`src/rtl/cla_pkg.sv`:
```
// rtl/cla_pkg.sv - shared sizing helpers for the pipelined carry-lookahead adder
//
// Purpose : stage-count derivation and legality check for the WIDTH/BLK split.
// Contents: n_stages(width, blk) -> number of pipeline stages (= latency)
//           blk_ok(width, blk)   -> 1 when blk divides width and 1 <= blk <= width
package cla_pkg;

    function automatic int n_stages(input int width, input int blk);
        // Guard keeps elaboration alive long enough for blk_ok to report a bad BLK.
        return (blk > 0) ? (width / blk) : 1;
    endfunction

    function automatic bit blk_ok(input int width, input int blk);
        return (blk >= 1) && (blk <= width) && ((width % blk) == 0);
    endfunction

endpackage

```
`src/rtl/cla_block.sv`:
```
// rtl/cla_block.sv - combinational BLK-bit carry-lookahead block
//
// Purpose : one pipeline stage worth of addition, carries formed by lookahead
//           from per-bit generate/propagate terms.
// Ports   : a, b     in  BLK  operand slices
//           ci       in  1    carry into bit 0 of the block
//           s        out BLK  sum slice
//           co       out 1    carry out of the block's top bit
//           c_msb_in out 1    carry into the block's top bit (for overflow)
module cla_block #(
    parameter int BLK = 8
) (
    input  logic [BLK-1:0] a,
    input  logic [BLK-1:0] b,
    input  logic           ci,
    output logic [BLK-1:0] s,
    output logic           co,
    output logic           c_msb_in
);

    logic [BLK-1:0] p;
    logic [BLK-1:0] g;
    logic [BLK:0]   c;

    assign p = a ^ b;
    assign g = a & b;

    // c[i+1] = g[i] | p[i]g[i-1] | ... | p[i..0]ci, expanded per bit rather
    // than rippled, so every carry is a flat sum of products.
    always_comb begin
        c    = '0;
        c[0] = ci;
        for (int i = 0; i < BLK; i++) begin
            logic t;
            logic pp;
            t  = g[i];
            pp = p[i];
            for (int j = i - 1; j >= 0; j--) begin
                t  = t | (pp & g[j]);
                pp = pp & p[j];
            end
            c[i+1] = t | (pp & ci);
        end
    end

    assign s        = p ^ c[BLK-1:0];
    assign co       = c[BLK];
    assign c_msb_in = c[BLK-1];

endmodule

```
`src/rtl/cla_pipe_adder.sv`:
```
// rtl/cla_pipe_adder.sv - pipelined carry-lookahead adder/subtractor with valid/ready
//
// Purpose : WIDTH-bit add/subtract, one BLK-bit block resolved per stage,
//           inter-block carry registered; one result per clock, latency NSTG.
// Ports   : clk, rst (sync, active high)
//           in_valid/in_ready, a, b, ci, sub   operand beat
//           out_valid/out_ready, s, co, ovf    result beat
module cla_pipe_adder
    import cla_pkg::*;
#(
    parameter int WIDTH = 32,
    parameter int BLK   = 8
) (
    input  logic             clk,
    input  logic             rst,
    input  logic             in_valid,
    output logic             in_ready,
    input  logic [WIDTH-1:0] a,
    input  logic [WIDTH-1:0] b,
    input  logic             ci,
    input  logic             sub,
    output logic             out_valid,
    input  logic             out_ready,
    output logic [WIDTH-1:0] s,
    output logic             co,
    output logic             ovf
);

    localparam int NSTG = n_stages(WIDTH, BLK);

    if (!blk_ok(WIDTH, BLK)) begin : g_bad_blk
        $error("cla_pipe_adder: BLK must divide WIDTH and lie in 1..WIDTH");
    end

    // Index k holds what stage k consumes; index NSTG is the output register.
    // a_in doubles as the skew register: each stage shifts its operand right by
    // BLK and inserts its sum slice at the top, so after NSTG stages the word
    // is exactly the result.  b_in rotates so the next slice is always at the
    // bottom; the last stage needs no b register.
    logic [WIDTH-1:0] a_in [NSTG+1];
    logic [WIDTH-1:0] b_in [NSTG];
    logic             c_in [NSTG+1];
    logic             v_in [NSTG+1];
    logic             cm_w [NSTG];
    logic             co_w [NSTG];
    logic             adv;
    logic             ovf_r;

    assign adv      = !v_in[NSTG] || out_ready;
    assign in_ready = adv;

    assign a_in[0] = a;
    assign b_in[0] = b ^ {WIDTH{sub}};
    assign c_in[0] = ci ^ sub;
    assign v_in[0] = in_valid;

    for (genvar k = 0; k < NSTG; k++) begin : g_stg
        logic [BLK-1:0]   bs;
        logic [WIDTH-1:0] a_nxt;
        logic [WIDTH-1:0] a_r;
        logic             c_r;
        logic             v_r;

        cla_block #(.BLK(BLK)) u_blk (
            .a        (a_in[k][BLK-1:0]),
            .b        (b_in[k][BLK-1:0]),
            .ci       (c_in[k]),
            .s        (bs),
            .co       (co_w[k]),
            .c_msb_in (cm_w[k])
        );

        if (BLK == WIDTH) begin : g_one
            assign a_nxt = bs;
        end else begin : g_shift
            assign a_nxt = {bs, a_in[k][WIDTH-1:BLK]};
        end

        // Bubbles shift along with real beats; only v_r marks them.
        always_ff @(posedge clk) begin
            if (rst) begin
                a_r <= '0;
                c_r <= 1'b0;
                v_r <= 1'b0;
            end else if (adv) begin
                a_r <= a_nxt;
                c_r <= co_w[k];
                v_r <= v_in[k];
            end
        end

        assign a_in[k+1] = a_r;
        assign c_in[k+1] = c_r;
        assign v_in[k+1] = v_r;

        if (k < NSTG - 1) begin : g_b
            logic [WIDTH-1:0] b_r;

            always_ff @(posedge clk) begin
                if (rst) begin
                    b_r <= '0;
                end else if (adv) begin
                    b_r <= {b_in[k][BLK-1:0], b_in[k][WIDTH-1:BLK]};
                end
            end

            assign b_in[k+1] = b_r;
        end
    end

    always_ff @(posedge clk) begin
        if (rst) begin
            ovf_r <= 1'b0;
        end else if (adv) begin
            ovf_r <= cm_w[NSTG-1] ^ co_w[NSTG-1];
        end
    end

    assign s         = a_in[NSTG];
    assign co        = c_in[NSTG];
    assign ovf       = ovf_r;
    assign out_valid = v_in[NSTG];

endmodule

```
`config.mk`:
```
export PLATFORM = asap7
export DESIGN_NAME = cla_pipe_adder
export DESIGN_NICKNAME = d
export VERILOG_FILES = /design/src/rtl/cla_pkg.sv /design/src/rtl/cla_block.sv /design/src/rtl/cla_pipe_adder.sv
export SDC_FILE = /design/constraint.sdc
export NUM_CORES = 1
export LEC_CHECK = 0
export BUFFER_PORTS_ARGS = -buffer_cell BUFx4_ASAP7_75t_R
export CAP_MARGIN = 30
export CORE_MARGIN = 1.2
export CORE_UTILIZATION = 27
export CORNER = TC
export DETAILED_ROUTE_END_ITERATION = 6
export GPL_ROUTABILITY_DRIVEN = 0
export GPL_TIMING_DRIVEN = 0
export PLACE_DENSITY = 0.44
export REMOVE_ABC_BUFFERS = 1
export SYNTH_ARGS = -nofsm -noshare
export SYNTH_HDL_FRONTEND = slang
export SYNTH_SLANG_ARGS = --single-unit
```
`constraint.sdc`:
```
# times in ps, capacitances in fF
create_clock -name clk -period 498 [get_ports clk]
set_clock_uncertainty 5 [all_clocks]
set_input_delay 0 -clock clk [delete_from_list [all_inputs] [get_ports clk]]
set_output_delay 0 -clock clk [all_outputs]
set_load 2 [all_outputs]
```
`asap7_excerpts/config.mk`:
```
# From asap7/config.mk (excerpt)
# A value set with ?= is a default, which the design's own settings replace.
export DONT_USE_CELLS          = *x1p*_ASAP7* *xp*_ASAP7*
export DONT_USE_CELLS          += SDF* ICG*
export PLACE_DENSITY ?= 0.60
export MIN_ROUTING_LAYER       ?= M2
export MIN_CLK_ROUTING_LAYER   ?= M4
export MAX_ROUTING_LAYER       ?= M7
```
`asap7_excerpts/tech.lef`:
```
# From asap7/lef/asap7_tech_1x_201209.lef (excerpt)
LAYER M2
  TYPE ROUTING ;
  DIRECTION HORIZONTAL ;
  WIDTH 0.018 ;
  PITCH 0.045 0.036 ;
END M2
LAYER M3
  TYPE ROUTING ;
  DIRECTION VERTICAL ;
  PITCH 0.036 ;
  WIDTH 0.018 ;
END M3
LAYER M4
  TYPE ROUTING ;
  DIRECTION HORIZONTAL ;
  PITCH 0.048 ;
  WIDTH 0.024 ;
END M4
LAYER M5
  TYPE ROUTING ;
  DIRECTION VERTICAL ;
  PITCH 0.048 ;
  WIDTH 0.024 ;
END M5
LAYER M6
  TYPE ROUTING ;
  DIRECTION HORIZONTAL ;
  PITCH 0.064 ;
  WIDTH 0.032 ;
END M6
LAYER M7
  TYPE ROUTING ;
  DIRECTION VERTICAL ;
  PITCH 0.064 ;
  WIDTH 0.032 ;
  TYPE ROUTING ;
  DIRECTION VERTICAL ;
END M7
# From asap7/lef/asap7sc7p5t_28_R_1x_220121a.lef (excerpt)
SITE asap7sc7p5t
  CLASS CORE ;
  SIZE 0.054 BY 0.270 ;
END asap7sc7p5t
```
`asap7_excerpts/setRC.tcl`:
```
# From asap7/setRC.tcl (excerpt)
# Resistance in kohm and capacitance in fF, per um of wire. Final timing uses extracted values instead.
set_layer_rc -layer M2 -resistance 4.62311E-02 -capacitance 1.84542E-01
set_layer_rc -layer M3 -resistance 3.63251E-02 -capacitance 1.53955E-01
set_layer_rc -layer M4 -resistance 2.03083E-02 -capacitance 1.89434E-01
set_layer_rc -layer M5 -resistance 1.93005E-02 -capacitance 1.71593E-01
set_layer_rc -layer M6 -resistance 1.18619E-02 -capacitance 1.76146E-01
set_layer_rc -layer M7 -resistance 1.25311E-02 -capacitance 1.47030E-01
set_wire_rc -signal -resistance 3.23151E-02 -capacitance 1.73323E-01
set_wire_rc -clock -resistance 5.13971E-02 -capacitance 1.44549E-01
```
`asap7_excerpts/cells.lib`:
```
/* Parts of the Liberty data used for synthesis and timing (excerpt, values as in the source). It
   holds, for a selection of cell families, the type with the most total area after synthesis. Some
   cells of the worst setup path after synthesis are included. Some of that path's arcs have their
   delay table, in full. Of an arc's conditions, only those that set its delay on the path are kept.
   The other tables are samples, cut to their first index points. All files have the units and
   conditions of the first. Everything else is left out. */
/* asap7/lib/NLDM/asap7sc7p5t_OA_RVT_TT_nldm_211120.lib.gz */
library (asap7sc7p5t_OA_RVT_TT_nldm_211120) {
  delay_model : table_lookup;
  capacitive_load_unit (1,ff);
  leakage_power_unit : "1pW";
  time_unit : "1ps";
  voltage_unit : "1V";
  input_threshold_pct_fall : 50;
  input_threshold_pct_rise : 50;
  nom_temperature : 25;
  nom_voltage : 0.7;
  output_threshold_pct_fall : 50;
  output_threshold_pct_rise : 50;
  slew_lower_threshold_pct_fall : 10;
  slew_lower_threshold_pct_rise : 10;
  slew_upper_threshold_pct_fall : 90;
  slew_upper_threshold_pct_rise : 90;
  operating_conditions (PVT_0P7V_25C) {
    process : 1;
    temperature : 25;
    voltage : 0.7;
  }
  power_lut_template (power_template_7x7_x1) {
    variable_1 : input_transition_time;
    variable_2 : total_output_net_capacitance;
  }
  cell (OA211x2_ASAP7_75t_R) {
    area : 0.11664;
    leakage_power () {
      value : 158.446;
    }
    pin (Y) {
      direction : output;
      function : "(A1 * B * C) + (A2 * B * C)";
      internal_power () {
        related_pin : "C";
        when : "(!A1 * A2 * B)";
        rise_power (power_template_7x7_x1) {
          index_1 ("5, 10, 20");
          index_2 ("1.44, 2.88");
          values ( \
            "0.182451, 0.188444", \
            "0.18054, 0.186668", \
            "0.179179, 0.184837" \
          );
        }
      }
    }
    pin (A1) {
      direction : input;
      capacitance : 0.488092;
    }
    pin (A2) {
      direction : input;
      capacitance : 0.516908;
    }
    pin (B) {
      direction : input;
      capacitance : 0.393812;
    }
    pin (C) {
      direction : input;
      capacitance : 0.404454;
    }
  }
}
/* asap7/lib/NLDM/asap7sc7p5t_SEQ_RVT_TT_nldm_220123.lib */
library (asap7sc7p5t_SEQ_RVT_TT_nldm_220123) {
  power_lut_template (passive_power_template_7x1) {
    variable_1 : input_transition_time;
  }
  cell (DFFHQNx1_ASAP7_75t_R) {
    area : 0.2916;
    leakage_power () {
      value : 229.737;
    }
    pin (QN) {
      direction : output;
      function : "IQN";
    }
    pin (CLK) {
      direction : input;
      capacitance : 0.474736;
      internal_power () {
        when : "(!D * !QN)";
        fall_power (passive_power_template_7x1) {
          index_1 ("5, 10, 20");
          values ( \
            "0.573837, 0.570405, 0.564506" \
          );
        }
      }
    }
    pin (D) {
      direction : input;
      capacitance : 0.558822;
    }
    ff (IQN,IQNN) {
      clocked_on : "CLK";
      next_state : "!D";
    }
  }
}
/* asap7/lib/NLDM/asap7sc7p5t_SIMPLE_RVT_TT_nldm_211120.lib.gz */
library (asap7sc7p5t_SIMPLE_RVT_TT_nldm_211120) {
  lu_table_template (delay_template_7x7_x1) {
    variable_1 : input_net_transition;
    variable_2 : total_output_net_capacitance;
  }
  cell (FAx1_ASAP7_75t_R) {
    area : 0.20412;
    pin (CON) {
      direction : output;
      function : "(!A * !B) + (!A * !CI) + (!B * !CI)";
    }
    pin (SN) {
      direction : output;
      function : "(A * B * !CI) + (A * !B * CI) + (!A * B * CI) + (!A * !B * !CI)";
      timing () {
        related_pin : "CI";
        timing_sense : non_unate;
        timing_type : combinational;
        cell_fall (delay_template_7x7_x1) {
          index_1 ("5, 10, 20, 40, 80, 160, 320");
          index_2 ("0.72, 1.44, 2.88, 5.76, 11.52, 23.04, 46.08");
          values ( \
            "36.7449, 50.4959, 77.5302, 131.435, 238.676, 453.394, 883.359", \
            "38.0219, 51.8179, 79.0035, 132.937, 240.497, 455.188, 885.15", \
            "40.9192, 54.6979, 82.2491, 136.04, 243.568, 458.322, 888.175", \
            "47.3049, 60.9557, 88.4718, 142.082, 249.458, 464.778, 894.464", \
            "57.1755, 72.532, 101.212, 154.739, 262.214, 477.259, 907.135", \
            "71.4704, 90.1304, 123.225, 181.182, 288.497, 502.744, 932.583", \
            "90.6232, 113.997, 154.368, 223.209, 340.79, 554.762, 982.931" \
          );
        }
      }
    }
    pin (A) {
      direction : input;
      capacitance : 1.82696;
    }
    pin (B) {
      direction : input;
      capacitance : 1.99671;
    }
    pin (CI) {
      direction : input;
      capacitance : 1.49446;
    }
  }
  cell (NAND2x1_ASAP7_75t_R) {
    area : 0.08748;
    leakage_power () {
      value : 91.2355;
    }
    pin (Y) {
      direction : output;
      function : "(!A) + (!B)";
    }
    pin (A) {
      direction : input;
      capacitance : 0.990183;
    }
    pin (B) {
      direction : input;
      capacitance : 0.990331;
    }
  }
  cell (XNOR2x2_ASAP7_75t_R) {
    area : 0.16038;
    pin (Y) {
      direction : output;
      function : "(A * B) + (!A * !B)";
      timing () {
        related_pin : "A";
        timing_sense : negative_unate;
        timing_type : combinational;
        when : "!B";
        cell_fall (delay_template_7x7_x1) {
          index_1 ("5, 10, 20, 40, 80, 160, 320");
          index_2 ("1.44, 2.88, 5.76, 11.52, 23.04, 46.08, 92.16");
          values ( \
            "33.7579, 37.3899, 43.3129, 53.5728, 72.7378, 110.312, 185.249", \
            "35.4331, 39.0641, 44.9863, 55.2455, 74.4097, 111.992, 186.924", \
            "38.5392, 42.1549, 48.0828, 58.3498, 77.499, 115.112, 190.009", \
            "43.2003, 46.8208, 52.7563, 63.0091, 82.1655, 119.729, 194.633", \
            "49.7252, 53.332, 59.2533, 69.5114, 88.6644, 126.248, 201.152", \
            "58.8622, 62.4794, 68.371, 78.6378, 97.7908, 135.354, 210.265", \
            "71.2935, 74.9309, 80.8722, 91.1712, 110.349, 147.915, 223.079" \
          );
        }
      }
    }
    pin (A) {
      direction : input;
      capacitance : 0.972655;
    }
    pin (B) {
      direction : input;
      capacitance : 0.940348;
    }
  }
}
```
# Word level (Yosys, flattened, before mapping)
# Index checks and enable logic that the tools add are counted.
[word_totals]
regBits = 185
in_bits = 70
out_inout_bits = 36
wordCells = 433
[op_classes]
bitwise = 415
reduce_logical = 2
[op_table]
columns = ["op", "n"]
rows = [
  ["$and A1 B1 Y1", 256],
  ["$or A1 B1 Y1", 144],
  ["$xor A8 B8 Y8", 8],
  ["$and A8 B8 Y8", 4],
  ["$xor A32 B32 Y32", 1],
  ["$xor A1 B1 Y1", 2],
  ["$logic_not A1 Y1", 1],
  ["$logic_or A1 B1 Y1", 1],
]

# Logic depth before layout (Yosys ltp)
[depth]
depth_word = 11
depth_mapped = 10
depth_no_buf = 10

# By module
# A second synthesis with hierarchy kept.
[hier_totals]
cells_unflattened = 911
area_unflattened_um2 = 125.723
[modules_own_cells]
columns = ["module", "n_inst", "cells_each", "area_per_inst_um2", "seq_area_each_um2"]
rows = [
  ["cla_pipe_adder", 1, 775, 108.052, 53.946],
  ["cla_block", 4, 34, 4.418, 0.000],
]

# Worst setup path before layout
# Ideal clock, no wire load.
[synth_timing]
path_kind = "register to register"
start = "register g_stg[0].a_r[0]"
end = "register g_stg[1].a_r[31]"
setup_ps = 20.1
arrival_ps = 367.6
slack_ps = 105.3
path_stages_with_launch = 11
path_buffers = 0
synth_period_minus_slack_ps = 392.7
path_cell_list = "DFFHQNx1 -> XNOR2x2 -> OR3x1 -> OR4x1 -> OA211x2 -> AO21x1 -> MAJx2 -> INVx2 -> FAx1 -> NAND2x1 -> OA211x2"
[synth_between]
elab_chain_cells = 5
[synth_lines]
columns = ["element", "line_no", "text"]
rows = [
  ["from (decl)", "cla_pipe_adder.sv:60", "logic [WIDTH-1:0] a_r;"],
  ["from (signal assigned)", "cla_pipe_adder.sv:86", "a_r <= a_nxt;"],
  ["$and A8 B8 Y8 or $xor A8 B8 Y8 (tied branches)", "cla_block.sv:26, cla_block.sv:25", ""],
  ["$and A1 B1 Y1, on equally long branches", "cla_block.sv:39, cla_block.sv:40", ""],
  ["$or A1 B1 Y1 or $and A1 B1 Y1 (tied branches)", "cla_block.sv:39, cla_block.sv:42", ""],
  ["$or A1 B1 Y1 *", "cla_block.sv:42", "c[i+1] = t | (pp & ci);"],
  ["$xor A8 B8 Y8 *", "cla_block.sv:46", "assign s = p ^ c[BLK-1:0];"],
  ["to (signal assigned)", "cla_pipe_adder.sv:86", ""],
  ["to (decl)", "cla_pipe_adder.sv:60", ""],
]
# Every way passes the cells marked *; elsewhere a longest branch is shown, timed or not.
# A chain may end at the register's enable or synchronous reset.

# Final worst setup path
[layout_timing]
start = "register g_stg[0].g_b.b_r[0]"
end = "register g_stg[1].a_r[31]"
[layout_between]
elab_chain_cells = 5
[layout_lines]
columns = ["element", "line_no", "text"]
rows = [
  ["from (decl)", "cla_pipe_adder.sv:97", "logic [WIDTH-1:0] b_r;"],
  ["from (signal assigned)", "cla_pipe_adder.sv:103", "b_r <= {b_in[k][BLK-1:0], b_in[k][WIDTH-1:BLK]};"],
  ["$and A8 B8 Y8 or $xor A8 B8 Y8 (tied branches)", "cla_block.sv:26, cla_block.sv:25", ""],
  ["$and A1 B1 Y1, on equally long branches", "cla_block.sv:39, cla_block.sv:40", ""],
  ["$or A1 B1 Y1 or $and A1 B1 Y1 (tied branches)", "cla_block.sv:39, cla_block.sv:42", ""],
  ["$or A1 B1 Y1 *", "cla_block.sv:42", ""],
  ["$xor A8 B8 Y8 *", "cla_block.sv:46", ""],
]
# Marked as above.

# Cells and area after synthesis, for the excerpt's cell types
[synth_cell_usage]
columns = ["cell", "n", "area_um2"]
rows = [
  ["DFFHQNx1", 185, 53.946],
  ["OA211x2", 172, 20.062],
  ["NAND2x1", 156, 13.647],
  ["XNOR2x2", 43, 6.896],
  ["FAx1", 13, 2.654],
  ["other types (25)", 336, 28.402],
  ["total", 905, 125.607],
]

# Slew, load and delay along the worst setup path after synthesis
# Ideal clock, no wire load.
[synth_launch]
path_kind = "register to register"
launch_clk_at_ps = 0.0
[synth_path_arcs]
columns = ["cell", "arc", "edge_in_out", "input_slew_ps", "fanout", "output_load_fF", "arc_delay_ps", "t_out_ps"]
rows = [
  ["DFFHQNx1", "CLK->QN", "rise->rise", 0.0, 5, 5.05, 68.0, 68.0],
  ["XNOR2x2", "A->Y", "rise->fall", 54.9, 1, 0.55, 43.4, 111.4],
  ["OR3x1", "B->Y", "fall->fall", 9.6, 2, 1.16, 30.7, 142.1],
  ["OR4x1", "A->Y", "fall->fall", 15.7, 1, 0.40, 32.0, 174.1],
  ["OA211x2", "C->Y", "fall->fall", 11.7, 1, 0.57, 36.8, 210.9],
  ["AO21x1", "B->Y", "fall->fall", 12.6, 2, 2.48, 29.6, 240.4],
  ["MAJx2", "C->Y", "fall->fall", 21.6, 1, 1.19, 31.4, 271.8],
  ["INVx2", "A->Y", "fall->rise", 11.8, 1, 1.49, 8.9, 280.8],
  ["FAx1", "CI->SN", "rise->fall", 9.8, 1, 0.95, 42.5, 323.2],
  ["NAND2x1", "A->Y", "fall->rise", 31.1, 1, 0.39, 17.2, 340.4],
  ["OA211x2", "B->Y", "rise->rise", 16.2, 1, 0.56, 27.1, 367.6],
]
[synth_capture]
arrival_ps = 367.6
t_required_ps = 472.9
slack_ps = 105.3

==> results.cfg <==
[layout]
final_common_cell = DFFHQNx1
finalNetCount = 1246
n_antenna_cell = 0
register_area_um2 = 53.9
design_area_um2 = 162
multi_input_area_um2 = 62.1
drive_above_1_share = 0.560
fill_cells = 2192
instances_no_fill = 1334
area_growth_pct = 29.0
final_util = 0.353
final_cell_mix = DFFHQNx1 (185), BUFx2 (180), OA211x2 (172), NAND2x1 (156), INVx1 (108)

[clock_network]
clockBufferDepth = 2
cts_resized = 0
htreeDepth = 4
cts_root_buffer = BUFx8
tritoncts = done
cts_sinks = 185
clkLatencyLatePin_ps = 86
cts-buffers-inserted = 17
clk_pin_slew_ps = 14

[timing]
finalCriticalPeriod_ps = 412
setup_tns_ps = 0
final.period_utilization = 0.827
worst_slew_pin_slew_ps = 133
setup_viol = 0
grt_setup_unrepaired = false
whs_ps = 0.0285
maxSlewViolCount = 0
clock.fmax_mhz = 2430
relSlewSlack = 0.584
worst_slack_ps = 86.2
hold_violations = 0

[synth]
synth_flop_cell = DFFHQNx1
syn_avg_cell_area_um2 = 0.139
yosysWarningCount = 1
synth_async_sr_flop_share = 0
synth-seq-cells = 185
syn_area_um2 = 126
synth_cells = 905
synth_cell_types = 30
yosysSeqAreaShare = 0.429

[detailed_routing]
drt_wl_total_mm = 2.42
drc = 0
vias_per_cell = 6.20
dr.pass1.iters = 3
avgRoutedWirePerCell_um = 1.82
dr_total_vias = 8272
antenna_left = 0
first_iter_violations = 211

[setup_path]
critPathArrivalTime_ps = 474
crit_path_end_kind = flop
cp_slowest_cell = DFFHQNx1
crit_top_cell = OA211x2
critPathMaxFanout = 5
worst-setup-path-type = flop to flop
cp-endpoint = g_stg[1].a_r[31]
crit_required_ps = 560
reg2reg_to = g_stg[1].a_r[31]
cp.depth = 10
critPathLaunch = g_stg[0].g_b.b_r[0]
reg2reg_from = g_stg[0].g_b.b_r[0]
path_buf_inv = 1
max_stage_delay_ps = 75
ff2ff_path_depth = 10
crit_chain = XNOR2x2 -> OR3x1 -> OR4x1 -> OA211x2 -> AO21x1 -> MAJx2 -> INVx2 -> FAx1 -> NAND2x1 -> OA211x2
start_kind = flop
reg2reg_setup_slack_ps = 86
cp_top_family = compound AO/OA/AOI/OAI gates

[global_route]
grt_max_degree = 62
first_global_vias = 7921
overflow = 0
track_usage = 0.0533
grt_pass1_wl_mm = 3.91

[placement]
place_hpwl_mm = 1.55
preCtsSetupSlack_ps = 82.4
placed_area_um2 = 141
numPortBuffers = 105
place_inst = 1123

[die]
fp.dieArea_um2 = 574
initial_utilization = 0.274
core-area_um2 = 458
ioPinCount = 106
dieHeight_um = 24.0
rows = 79
die_w_um = 24.0

[worst_hold_path]
holdCritStartpoint = rst
min_path_type = input pin to flop

[pwr]
p_leak_nw = 159
vdd_drop_max_v = 0.00320
fin_total_pwr_mw = 1.23
powerDensity_nw_per_um2 = 7610

[job]
maxCapViolations = 0

[status]
status = complete, no violations
-- timing repair --
item	in CTS	in global routing
endpoints found under the hold margin	64	5
endpoints found under the setup margin	0	0
setup buffers	0	0
hold buffers	174	5
-- worst register-to-register path: stages (launching register included) --
cell	delay, ps
DFFHQNx1	75
XNOR2x2	43
OR3x1	32
OR4x1	34
OA211x2	37
AO21x1	32
MAJx2	38
INVx2	12
FAx1	44
NAND2x1	18
OA211x2	28
-- cell usage after synthesis (6+ instances only) --
master      n  area [um^2]
DFFHQNx1  185         53.9
OA211x2   172         20.1
NAND2x1   156         13.6
INVx1     110         4.81
BUFx2      63         4.59
XNOR2x2    43         6.90
XOR2x2     26         4.17
OR2x2      24         2.10
MAJx2      22         2.89
AO21x1     19         1.66
AND2x2     16         1.40
FAx1       13         2.65
OA21x2     13         1.33
OR3x1       6        0.525
-- report_power, final --
group	switching, mW	internal [mW]
Sequential	0.0251	0.491
Combinational	0.0752	0.133
Clock	0.189	0.318
-- how the worst min path moves through the flow --
stage / cells past startpoint / to / slack, ps
after floorplan: 1 / out_valid / -10
after global placement: 2 / ovf / 37
after detailed placement: 2 / g_stg[0].a_r[10] / 38
after CTS: 5 / g_stg[0].a_r[16] / 0.09
after global routing: 5 / g_stg[0].a_r[20] / 0.7
final: 4 / out_valid / 0.03
-- final cells by class --
type / count / area share
clock inverter: 5 / 0.00279
multi-input combinational: 545 / 0.383
sequential: 185 / 0.333
clock buffer: 27 / 0.0458
tap: 158 / 0.0284
inverter: 111 / 0.0306
timing repair buffer: 303 / 0.177
-- cell families after synthesis --
kind of cell             count (synthesis)  share of synthesized area
XOR/XNOR                                74                     0.0951
buffers and inverters                  175                     0.0765
adder cells (fa/ha/maj)                 35                     0.0441
AND/OR/NAND/NOR                        211                      0.148
AO/OA/AOI/OAI                          225                      0.207
flip-flops                             185                      0.429
-- state kept, by name, summed over array words and instances (netlist names) --
register	count
g_stg.v_r	3
s	32
ovf	1
co	1
g_stg.a_r	96
g_stg.g_b.b_r	48
out_valid	1
g_stg.c_r	3
-- per-layer routing --
metal	GRT usage	vias up	wire length, um
M2	0.121	4486	1090
M1	-	3479	-
M7	0	-	0
M6	0	0	0
M5	0.0248	0	100
M3	0.0987	226	1120
M4	0.0185	81	109
Power figures use the tool's default switching activity.
